$ cat config.mk
export PLATFORM = asap7
export DESIGN_NAME = fetch_queue
export DESIGN_NICKNAME = d
export VERILOG_FILES = /design/src/rtl/fetch_pkg.sv /design/src/rtl/fetch_fifo.sv /design/src/rtl/fetch_queue.sv
export SDC_FILE = /design/constraint.sdc
export NUM_CORES = 1
export LEC_CHECK = 0
export BUFFER_PORTS_ARGS = -buffer_cell BUFx2_ASAP7_75t_R
export CORE_UTILIZATION = 47
export CORNER = WC
export DETAILED_ROUTE_END_ITERATION = 16
export GPL_ROUTABILITY_DRIVEN = 0
export PLACE_DENSITY = 0.67
export SLEW_MARGIN = 0
export SYNTH_ARGS = -nofsm -noshare
export SYNTH_HDL_FRONTEND = slang
export SYNTH_SLANG_ARGS = --single-unit
export TNS_END_PERCENT = 100
$ cat constraint.sdc
# times in ps, capacitances in fF
create_clock -name clk -period 580 [get_ports clk]
set_input_delay 58 -clock clk [delete_from_list [all_inputs] [get_ports clk]]
set_output_delay 58 -clock clk [all_outputs]
set_load 2 [all_outputs]
$ cat src/rtl/fetch_pkg.sv
`default_nettype none
// +-------------------------------------------------------------------+
// | fetch_pkg - shared widths, queue entry type and PC limit. Rev 1.0 |
// +-------------------------------------------------------------------+
package fetch_pkg;

  localparam int D_DEF     = 12;
  localparam int W_DEF     = 9;
  localparam int DEPTH_DEF = 4;

  localparam logic [D_DEF-1:0] PC_MAX = '1;

  typedef struct packed {
    logic [D_DEF-1:0] pc;
    logic [W_DEF-1:0] word;
  } fq_entry_t;

endpackage
`default_nettype wire

$ cat src/rtl/fetch_fifo.sv
`default_nettype none
// +-------------------------------------------------------------------+
// | fetch_fifo - circular buffer of fetched {pc, word} entries. Rev 1.0 |
// +-------------------------------------------------------------------+
module fetch_fifo
  import fetch_pkg::*;
#(
  parameter int DEPTH = DEPTH_DEF
) (
  input  logic                     clk,
  input  logic                     reset,
  input  logic                     push,
  input  fq_entry_t                push_entry,
  input  logic                     pop,
  input  logic                     flush,
  output fq_entry_t                head_entry,
  output logic [$clog2(DEPTH):0]   count
);

  localparam int AW = $clog2(DEPTH);
  localparam int CW = AW + 1;

  fq_entry_t         mem_q [DEPTH];
  logic [AW-1:0]     head_q;
  logic [AW-1:0]     tail_q;
  logic [CW-1:0]     count_q;

  always_ff @(posedge clk or negedge reset) begin
    if (!reset) begin
      head_q  <= '0;
      tail_q  <= '0;
      count_q <= '0;
    end else if (flush) begin
      head_q  <= '0;
      tail_q  <= '0;
      count_q <= '0;
    end else begin
      if (push) tail_q <= tail_q + 1'b1;
      if (pop)  head_q <= head_q + 1'b1;
      count_q <= count_q + CW'(push) - CW'(pop);
    end
  end

  // Storage needs no reset: the head is masked to zero while empty.
  always_ff @(posedge clk) begin
    if (push && !flush) mem_q[tail_q] <= push_entry;
  end

  assign head_entry = (count_q != '0) ? mem_q[head_q] : '0;
  assign count      = count_q;

endmodule
`default_nettype wire

$ cat src/rtl/fetch_queue.sv
`default_nettype none
// +-------------------------------------------------------------------+
// | fetch_queue - ROM fetch, word queue and redirect handling. Rev 1.0 |
// +-------------------------------------------------------------------+
module fetch_queue
  import fetch_pkg::*;
#(
  parameter int D     = D_DEF,
  parameter int W     = W_DEF,
  parameter int DEPTH = DEPTH_DEF
) (
  input  logic         clk,
  input  logic         reset,
  output logic         rom_en,
  output logic [D-1:0] rom_addr,
  input  logic [W-1:0] rom_data,
  output logic         instr_valid,
  output logic [W-1:0] instr,
  output logic [D-1:0] instr_pc,
  input  logic         instr_ready,
  input  logic         redirect,
  input  logic [D-1:0] redirect_target,
  output logic         fetch_done
);

  localparam int CW = $clog2(DEPTH) + 1;

  logic [D-1:0]  fpc_q, fpc_d;
  logic [D-1:0]  inflight_pc_q, inflight_pc_d;
  logic          inflight_q, inflight_d;
  logic          done_q, done_d;

  logic [CW-1:0] count;
  logic [CW:0]   occupancy;
  logic          pop;
  logic          push;
  fq_entry_t     push_entry;
  fq_entry_t     head_entry;

  assign instr_valid = (count != '0);
  assign pop         = instr_valid & instr_ready;
  assign push        = inflight_q & ~redirect;
  assign push_entry  = '{pc: inflight_pc_q, word: rom_data};

  // A pop this cycle frees a slot, so fetch can resume the cycle ready returns.
  assign occupancy = {1'b0, count} + (CW+1)'(inflight_q) - (CW+1)'(pop);
  assign rom_en    = reset & ~redirect & ~done_q & (occupancy < (CW+1)'(DEPTH));
  assign rom_addr  = fpc_q;

  assign instr      = head_entry.word;
  assign instr_pc   = head_entry.pc;
  assign fetch_done = done_q;

  always_comb begin
    fpc_d         = fpc_q;
    inflight_pc_d = inflight_pc_q;
    inflight_d    = 1'b0;
    done_d        = done_q;
    if (redirect) begin
      fpc_d  = redirect_target;
      done_d = 1'b0;
    end else if (rom_en) begin
      inflight_d    = 1'b1;
      inflight_pc_d = fpc_q;
      if (fpc_q == PC_MAX) done_d = 1'b1;
      else                 fpc_d  = fpc_q + 1'b1;
    end
  end

  always_ff @(posedge clk or negedge reset) begin
    if (!reset) begin
      fpc_q         <= '0;
      inflight_pc_q <= '0;
      inflight_q    <= 1'b0;
      done_q        <= 1'b0;
    end else begin
      fpc_q         <= fpc_d;
      inflight_pc_q <= inflight_pc_d;
      inflight_q    <= inflight_d;
      done_q        <= done_d;
    end
  end

  fetch_fifo #(
    .DEPTH (DEPTH)
  ) u_fifo (
    .clk        (clk),
    .reset      (reset),
    .push       (push),
    .push_entry (push_entry),
    .pop        (pop),
    .flush      (redirect),
    .head_entry (head_entry),
    .count      (count)
  );

endmodule
`default_nettype wire

$ cat asap7_excerpts/config.mk
# Excerpt of asap7/config.mk
# The design's config.mk overrides what is set with ?=.
export DONT_USE_CELLS          = *x1p*_ASAP7* *xp*_ASAP7*
export DONT_USE_CELLS          += SDF* ICG*
export IO_PLACER_H             ?= M4
export IO_PLACER_V             ?= M5
export MIN_ROUTING_LAYER       ?= M2
export MIN_CLK_ROUTING_LAYER   ?= M4
export MAX_ROUTING_LAYER       ?= M7
$ cat asap7_excerpts/tech.lef
# Excerpt of asap7/lef/asap7_tech_1x_201209.lef
LAYER M2
  TYPE ROUTING ;
  DIRECTION HORIZONTAL ;
  WIDTH 0.018 ;
  PITCH 0.045 0.036 ;
END M2
LAYER M3
  TYPE ROUTING ;
  DIRECTION VERTICAL ;
  PITCH 0.036 ;
  WIDTH 0.018 ;
END M3
LAYER M4
  TYPE ROUTING ;
  DIRECTION HORIZONTAL ;
  PITCH 0.048 ;
  WIDTH 0.024 ;
END M4
LAYER M5
  TYPE ROUTING ;
  DIRECTION VERTICAL ;
  PITCH 0.048 ;
  WIDTH 0.024 ;
END M5
LAYER M6
  TYPE ROUTING ;
  DIRECTION HORIZONTAL ;
  PITCH 0.064 ;
  WIDTH 0.032 ;
END M6
LAYER M7
  TYPE ROUTING ;
  DIRECTION VERTICAL ;
  PITCH 0.064 ;
  WIDTH 0.032 ;
  TYPE ROUTING ;
  DIRECTION VERTICAL ;
END M7
# Excerpt of asap7/lef/asap7sc7p5t_28_R_1x_220121a.lef
SITE asap7sc7p5t
  CLASS CORE ;
  SIZE 0.054 BY 0.270 ;
END asap7sc7p5t
$ cat asap7_excerpts/setRC.tcl
# Excerpt of asap7/setRC.tcl
# Resistance in kohm and capacitance in fF, per um of wire. Final timing uses extracted values instead.
set_layer_rc -layer M2 -resistance 4.62311E-02 -capacitance 1.84542E-01
set_layer_rc -layer M3 -resistance 3.63251E-02 -capacitance 1.53955E-01
set_layer_rc -layer M4 -resistance 2.03083E-02 -capacitance 1.89434E-01
set_layer_rc -layer M5 -resistance 1.93005E-02 -capacitance 1.71593E-01
set_layer_rc -layer M6 -resistance 1.18619E-02 -capacitance 1.76146E-01
set_layer_rc -layer M7 -resistance 1.25311E-02 -capacitance 1.47030E-01
set_wire_rc -signal -resistance 3.23151E-02 -capacitance 1.73323E-01
set_wire_rc -clock -resistance 5.13971E-02 -capacitance 1.44549E-01
$ cat asap7_excerpts/cells.lib
/* Excerpt of the cell library that the flow read, with its values unchanged. Cells: for some kinds
   of gate, the type with the most instances after synthesis. Some cells of the worst setup path
   after synthesis are included. Delay tables are given for some arcs of that path. Of an arc's
   conditions, only those that set its delay on the path are kept. Further tables are examples, with
   their first few index points only. Units and nominal conditions, the same in each file, are given
   once. Other cells, attributes and tables are omitted. */
/* asap7/lib/NLDM/asap7sc7p5t_INVBUF_RVT_SS_nldm_220122.lib.gz */
library (asap7sc7p5t_INVBUF_RVT_SS_nldm_211120) {
  delay_model : table_lookup;
  capacitive_load_unit (1,ff);
  leakage_power_unit : "1pW";
  time_unit : "1ps";
  voltage_unit : "1V";
  nom_temperature : 100;
  nom_voltage : 0.63;
  operating_conditions (PVT_0P63V_100C) {
    process : 1;
    temperature : 100;
    voltage : 0.63;
  }
  cell (INVx1_ASAP7_75t_R) {
    area : 0.04374;
    leakage_power () {
      value : 707.158;
    }
    pin (Y) {
      direction : output;
      function : "!A";
    }
    pin (A) {
      direction : input;
      capacitance : 0.578766;
    }
  }
}
/* asap7/lib/NLDM/asap7sc7p5t_OA_RVT_SS_nldm_211120.lib.gz */
library (asap7sc7p5t_OA_RVT_SS_nldm_211120) {
  cell (OA21x2_ASAP7_75t_R) {
    area : 0.10206;
    leakage_power () {
      value : 2495.68;
    }
    pin (Y) {
      direction : output;
      function : "(A1 * B) + (A2 * B)";
    }
    pin (A1) {
      direction : input;
      capacitance : 0.513005;
    }
    pin (A2) {
      direction : input;
      capacitance : 0.542924;
    }
    pin (B) {
      direction : input;
      capacitance : 0.531608;
    }
  }
}
/* asap7/lib/NLDM/asap7sc7p5t_SEQ_RVT_SS_nldm_220123.lib */
library (asap7sc7p5t_SEQ_RVT_SS_nldm_220123) {
  lu_table_template (delay_template_7x7) {
    variable_1 : input_net_transition;
    variable_2 : total_output_net_capacitance;
  }
  power_lut_template (passive_power_template_7x1) {
    variable_1 : input_transition_time;
  }
  cell (DFFASRHQNx1_ASAP7_75t_R) {
    area : 0.37908;
    pin (QN) {
      direction : output;
      function : "IQN";
      timing () {
        related_pin : "CLK";
        timing_sense : non_unate;
        timing_type : rising_edge;
        cell_fall (delay_template_7x7) {
          index_1 ("5, 10, 20, 40, 80, 160, 320");
          index_2 ("0.72, 1.44, 2.88, 5.76, 11.52, 23.04, 46.08");
          values ( \
            "80.3453, 89.6984, 103.894, 124.444, 157.11, 215.258, 327.35", \
            "82.1774, 91.5516, 105.75, 126.286, 158.988, 217.08, 329.112", \
            "85.879, 95.2297, 109.433, 129.978, 162.66, 220.817, 332.963", \
            "92.7843, 102.134, 116.347, 136.878, 169.595, 227.733, 339.94", \
            "103.8, 113.186, 127.4, 147.952, 180.674, 238.76, 350.848", \
            "119.48, 128.851, 143.06, 163.615, 196.357, 254.443, 366.515", \
            "141.763, 151.05, 165.217, 185.76, 218.484, 276.574, 388.898" \
          );
        }
      }
    }
    pin (CLK) {
      direction : input;
      capacitance : 0.433982;
    }
    pin (D) {
      direction : input;
      capacitance : 0.527811;
    }
    pin (RESETN) {
      direction : input;
      capacitance : 0.704025;
    }
    pin (SETN) {
      direction : input;
      capacitance : 1.02641;
    }
    ff (IQN,IQNN) {
      clear : "!SETN";
      clocked_on : "CLK";
      next_state : "!D";
      preset : "!RESETN";
    }
  }
  cell (DFFHQNx1_ASAP7_75t_R) {
    area : 0.2916;
    leakage_power () {
      value : 3148.24;
    }
    pin (QN) {
      direction : output;
      function : "IQN";
    }
    pin (CLK) {
      direction : input;
      capacitance : 0.446638;
      internal_power () {
        when : "(!D * !QN)";
        fall_power (passive_power_template_7x1) {
          index_1 ("5, 10");
          values ( \
            "0.451302, 0.449199" \
          );
        }
      }
    }
    pin (D) {
      direction : input;
      capacitance : 0.524726;
    }
    ff (IQN,IQNN) {
      clocked_on : "CLK";
      next_state : "!D";
    }
  }
}
/* asap7/lib/NLDM/asap7sc7p5t_SIMPLE_RVT_SS_nldm_211120.lib.gz */
library (asap7sc7p5t_SIMPLE_RVT_SS_nldm_211120) {
  lu_table_template (delay_template_7x7_x1) {
    variable_1 : input_net_transition;
    variable_2 : total_output_net_capacitance;
  }
  power_lut_template (power_template_7x7_x1) {
    variable_1 : input_transition_time;
    variable_2 : total_output_net_capacitance;
  }
  cell (AND3x1_ASAP7_75t_R) {
    area : 0.08748;
    pin (Y) {
      direction : output;
      function : "(A * B * C)";
      timing () {
        related_pin : "C";
        timing_sense : positive_unate;
        timing_type : combinational;
        cell_rise (delay_template_7x7_x1) {
          index_1 ("5, 10, 20, 40, 80, 160, 320");
          index_2 ("0.72, 1.44, 2.88, 5.76, 11.52, 23.04, 46.08");
          values ( \
            "34.1671, 40.0659, 50.325, 69.287, 106.292, 179.949, 327.05", \
            "35.3801, 41.2775, 51.5243, 70.4893, 107.495, 181.143, 328.236", \
            "37.4584, 43.3285, 53.571, 72.5493, 109.565, 183.218, 330.315", \
            "41.2338, 47.1267, 57.3482, 76.3289, 113.352, 187.009, 334.128", \
            "47.3412, 53.3992, 63.8947, 83.0765, 120.132, 193.68, 340.797", \
            "56.6691, 63.0106, 73.7099, 93.0475, 130.483, 204.179, 351.303", \
            "70.0145, 76.8904, 88.2058, 107.824, 145.312, 219.354, 366.719" \
          );
        }
      }
    }
    pin (A) {
      direction : input;
      capacitance : 0.548668;
    }
    pin (B) {
      direction : input;
      capacitance : 0.511133;
    }
    pin (C) {
      direction : input;
      capacitance : 0.510343;
    }
  }
  cell (NAND2x1_ASAP7_75t_R) {
    area : 0.08748;
    leakage_power () {
      value : 1019.9;
    }
    pin (Y) {
      direction : output;
      function : "(!A) + (!B)";
      internal_power () {
        related_pin : "B";
        rise_power (power_template_7x7_x1) {
          index_1 ("5, 10");
          index_2 ("0.72, 1.44");
          values ( \
            "0.154834, 0.159677", \
            "0.148475, 0.154539" \
          );
        }
      }
    }
    pin (A) {
      direction : input;
      capacitance : 0.924899;
    }
    pin (B) {
      direction : input;
      capacitance : 0.924444;
    }
  }
  cell (XNOR2x2_ASAP7_75t_R) {
    area : 0.16038;
    pin (Y) {
      direction : output;
      function : "(A * B) + (!A * !B)";
      timing () {
        related_pin : "B";
        timing_sense : negative_unate;
        timing_type : combinational;
        when : "!A";
        cell_rise (delay_template_7x7_x1) {
          index_1 ("5, 10, 20, 40, 80, 160, 320");
          index_2 ("1.44, 2.88, 5.76, 11.52, 23.04, 46.08, 92.16");
          values ( \
            "42.586, 47.8199, 57.4526, 76.1083, 113.078, 186.883, 334.347", \
            "43.8185, 49.056, 58.6787, 77.3377, 114.311, 188.113, 335.565", \
            "46.7809, 52.0103, 61.6559, 80.3066, 117.281, 191.08, 338.547", \
            "52.4053, 57.6436, 67.4198, 85.9809, 122.959, 196.761, 344.239", \
            "60.2124, 65.4359, 75.0696, 93.732, 130.708, 204.499, 351.982", \
            "70.7101, 75.972, 85.6014, 104.289, 141.233, 215.052, 362.546", \
            "83.8617, 89.1498, 98.8614, 117.585, 154.546, 228.452, 375.944" \
          );
        }
      }
    }
    pin (A) {
      direction : input;
      capacitance : 0.902191;
    }
    pin (B) {
      direction : input;
      capacitance : 0.858791;
    }
  }
}
# ---- The excerpt's cells in the synthesized netlist
# cell_type n area_um2
set synth_cell_usage {}
lappend synth_cell_usage {DFFHQNx1 84 24.494}
lappend synth_cell_usage {NAND2x1 82 7.173}
lappend synth_cell_usage {INVx1 67 2.931}
lappend synth_cell_usage {OA21x2 60 6.124}
lappend synth_cell_usage {DFFASRHQNx1 33 12.510}
lappend synth_cell_usage {AND3x1 9 0.787}
lappend synth_cell_usage {XNOR2x2 3 0.481}
lappend synth_cell_usage {{other types (31)} 283 28.227}
lappend synth_cell_usage {{all cells} 621 82.727}

# ---- Cell delays on the worst setup path before layout
# Ideal clock, no wire load.
dict set report synth_path_start {
  path_kind {register -> register}
  launch_clock_arrival_ps 0.0
}
# cell_type pins edges input_slew_ps load_cap_fF cell_delay_ps out_arrival_ps
set synth_path_arcs {}
lappend synth_path_arcs {DFFASRHQNx1 CLK->QN rise->fall 0.0 4.97 117.0 117.0}
lappend synth_path_arcs {NAND3x1 C->Y fall->rise 79.6 4.23 71.5 188.4}
lappend synth_path_arcs {AND3x1 C->Y rise->rise 89.3 1.49 54.9 243.3}
lappend synth_path_arcs {NOR2x1 A->Y rise->fall 32.3 1.85 27.7 271.0}
lappend synth_path_arcs {NOR2x1 B->Y fall->rise 29.8 1.39 23.6 294.6}
lappend synth_path_arcs {FAx1 CI->CON rise->fall 31.0 0.77 29.1 323.7}
lappend synth_path_arcs {XNOR2x2 B->Y fall->fall 46.8 0.77 46.8 370.5}
lappend synth_path_arcs {XNOR2x2 B->Y fall->rise 17.1 0.49 42.5 413.0}
lappend synth_path_arcs {AND2x2 B->Y rise->rise 14.5 0.53 27.5 440.5}
dict set report synth_path_end {
  arrival_time_ps 440.5
  required_ps 546.0
  slack_ps 105.5
}

==> impl_metrics.csv <==
group,metric,value,unit
timing,fin_worst_skew,7.29,ps
setup_path,cp.arrival,491,ps
power_and_ir_drop,p_sw,0.000235,W
floorplanning,rows,48,
floorplanning,core_area,171,um^2
power_and_ir_drop,seq_power_share,36.6,%
routing,drc_errors,0,
cells_and_area,syn2layout_area_growth,20.6,%
clocking,clkSinkCount,117,
setup_path,critPathKind,"reg -> out",
yosys,yosysWarnings,1,
power_and_ir_drop,p_clk_share,33.1,%
power_and_ir_drop,p_leak,1170,nW
clocking,h-tree-depth,4,
min_path,worst_hold_path_type,"in -> async",
yosys,synth_top_cell_by_area,"DFFHQNx1",
timing,finalSetupViolCount,0,
cells_and_area,num-fill-cells,907,
clocking,cts_buffer_depth,2,
yosys,synth.distinct_cells,38,
timing,relSlewSlack,22.7,%
yosys,synth_top_area_share,29.6,%
yosys,netlist_instances,621,
global_routing,grt-ovfl-total,0,
routing,dr_wl_m3,766,um
floorplanning,fp.dieW,15.3,um
power_and_ir_drop,vdd_drop_max,0.00299,V
routing,via_count,5797,
cells_and_area,final_layout_size_suffix_gt1_share,41.9,%
routing,postRouteAntennaNets,0,
power_and_ir_drop,power_density,8430,nW/um^2
power_and_ir_drop,combPwrFrac,30.4,%
setup_path,cp.required,522,ps
run_status,status,"finished clean",
placed_design,post-dp-hpwl,1.07,mm
setup_path,worstSetupEndpointType,"primary output",
global_routing,grt_max_degree,61,
timing,period_needed,549,ps
clocking,cts_made_buffers,17,
power_and_ir_drop,p_total,0.000841,W
routing,drt_wl_total,1.61,mm
timing,worstMarginPinSlew,247,ps
floorplanning,dieArea,233,um^2
clocking,insertion_delay,121,ps
power_and_ir_drop,intPower,0.000605,W
run,maxCapViolCount,0,
timing,period_share,94.6,%
routing,m4_length,145,um
setup_path,cp_max_fo,11,
clocking,tritoncts,"built",
floorplanning,initial_utilization,48.2,%
yosys,avgSynthCellArea,0.133,um^2
floorplanning,num_io_pins,61,
routing,drt-m2-wl,645,um
routing,via_per_inst,6.75,
yosys,yosysSeqAreaShare,44.7,%
timing,rsz0062_at_grt,"no",
routing,top_layer_used,"M5",
global_routing,grt_pass1_vias,5480,
clocking,postCtsSetupRepairBufs,0,
routing,drt-pass1-iter-count,4,
clocking,cts-root-buf,"BUFx4",
routing,drtIter0Drc,143,
global_routing,grt_pass1_wl,2.60,mm
power_and_ir_drop,p_sw_share,27.9,%
cells_and_area,fin_nets,776,
yosys,ys_seq_elements,117,
timing,drv_slew,0,
yosys,synthTopCellsByArea,"DFFHQNx1, DFFASRHQNx1, NAND2x1",
timing,finalSetupTns,0,ps
setup_path,critPathLaunchType,"flip-flop",
cells_and_area,antenna_cells,0,
timing,hold_viol_final,0,
global_routing,grt_usage,8.73,%
timing,max_freq,1.82,GHz
yosys,synth_area,82.7,um^2
placed_design,io_buffers,60,
floorplanning,die_h,15.3,um
clocking,clkSlewWorstSetupHoldPaths,21,ps
routing,wire_per_inst,1.87,um
[layer usage]
layer  GRT usage [%]  vias up
M1                 -     2287
M2              20.4     3150
M3              16.8      302
M4              2.94       58
M5              2.70        0
M6                 0        0
M7                 0        -
[cell usage after synthesis]
cell type,number
NOR2x1,30
OA31x2,2
AOI21x1,25
NAND2x1,82
BUFx2,38
BUFx3,1
NAND2x2,1
OA22x2,1
DFFASRHQNx1,33
AO32x1,6
AND2x2,50
FAx1,1
OR2x4,1
AND5x1,1
OAI21x1,2
AO21x1,43
OA211x2,45
OA21x2,60
AO31x2,1
XOR2x2,2
BUFx6f,1
NOR3x1,1
AOI211x1,2
AND3x1,9
XNOR2x1,1
OR4x1,7
OR3x1,8
INVx1,67
AND4x1,2
NAND3x1,2
INVx2,1
OR3x2,1
TIEHIx1,1
DFFHQNx1,84
AOI221x1,2
OAI22x1,1
XNOR2x2,3
OR2x2,3
[worst paths after layout]
kind                            slack [ps]             endpoint                 from  cells past startpoint
worst min-delay path                    10      u_fifo.count[0]                reset                      2
worst max-delay path                    31               rom_en      u_fifo.count[1]                      5
worst min register to register          79  u_fifo.mem_q[1][19]  u_fifo.mem_q[1][19]                      1
worst max register to register         111          rom_addr[5]          rom_addr[3]                      5
min in group clk                        10          rom_addr[9]   redirect_target[9]                      4
max in group asynchronous              506     inflight_pc_q[4]                reset                      2
[through the flow]
step,setup slack [ps],hold slack (ps),utilization (%),cell area [um^2],cells
global route,4.05,2.29,58.2,99.8,859
global placement,120,78.8,52.2,89.6,785
detailed placement,111,79.6,52.2,89.6,785
CTS,15.6,0.444,57.9,99.3,853
finish,31.5,10.1,58.2,99.8,859
floorplan,105,29.8,-,84.1,653
[layout make-up]
type | instances | area (um^2) | area share, %
Multi-Input combinational cell | 396 | 39.8 | 39.9
Sequential cell | 117 | 37.0 | 37.1
Timing Repair Buffer | 117 | 8.66 | 8.68
Clock buffer | 28 | 6.75 | 6.77
Inverter | 68 | 3.00 | 3.01
Tap cell | 96 | 2.80 | 2.81
Tie cell | 33 | 1.44 | 1.45
Clock inverter | 4 | 0.321 | 0.322
[critical path, stage by stage, from the launching register on]
cell and delay (ps):
DFFASRHQNx1 123, AND4x1 66, OA31x2 59, NAND2x2 35, INVx3 40, BUFx2 42
[sequential cells by signal, indices dropped and copies added, names as in the netlist]
signal         flops
u_fifo.mem_q      84
inflight_pc_q     12
rom_addr          12
u_fifo.count       3
u_fifo.head_q      2
u_fifo.tail_q      2
fetch_done         1
inflight_q         1
[cell families (layout without fill, tap and decap cells)]
group           after synthesis  count (layout)  share of synthesized area [%]
fa+ha+maj                     1               1                          0.247
compound gates              190             190                           25.0
buf+inv                     108             217                           7.24
flops                       117             117                           44.7
simple gates                198             199                           21.5
xor+xnor                      6               6                           1.18
other cells                   1              33                         0.0529
[power groups by stage]
stage	clock, W	combinational [W]	sequential [W]
finish	0.000278	0.000255	0.000308
global route	0.000287	0.000269	0.000311
CTS	0.000280	0.000257	0.000308
detailed placement	0	0.000253	0.000313
global placement	0	0.000250	0.000312
floorplan	0	0.000203	0.000307
[timing repair]
item,CTS,global route
endpoints found under the hold margin,46,13
hold buffers,35,6
endpoints found under the setup margin,1,9
pin swaps,1,0
cloned,1,0
resized for setup,0,2
[cells in the final DEF (no fill, tap or decap), types with 30 or more instances in the layout]
cell	Yosys	layout
AO21x1	43	43
DFFASRHQNx1	33	33
OA21x2	60	60
OA211x2	45	45
NOR2x1	30	30
TIEHIx1	1	33
BUFx2	38	112
AND2x2	50	50
DFFHQNx1	84	84
INVx1	67	67
NAND2x1	82	83
No activity file was read; power rests on OpenSTA's default activity.
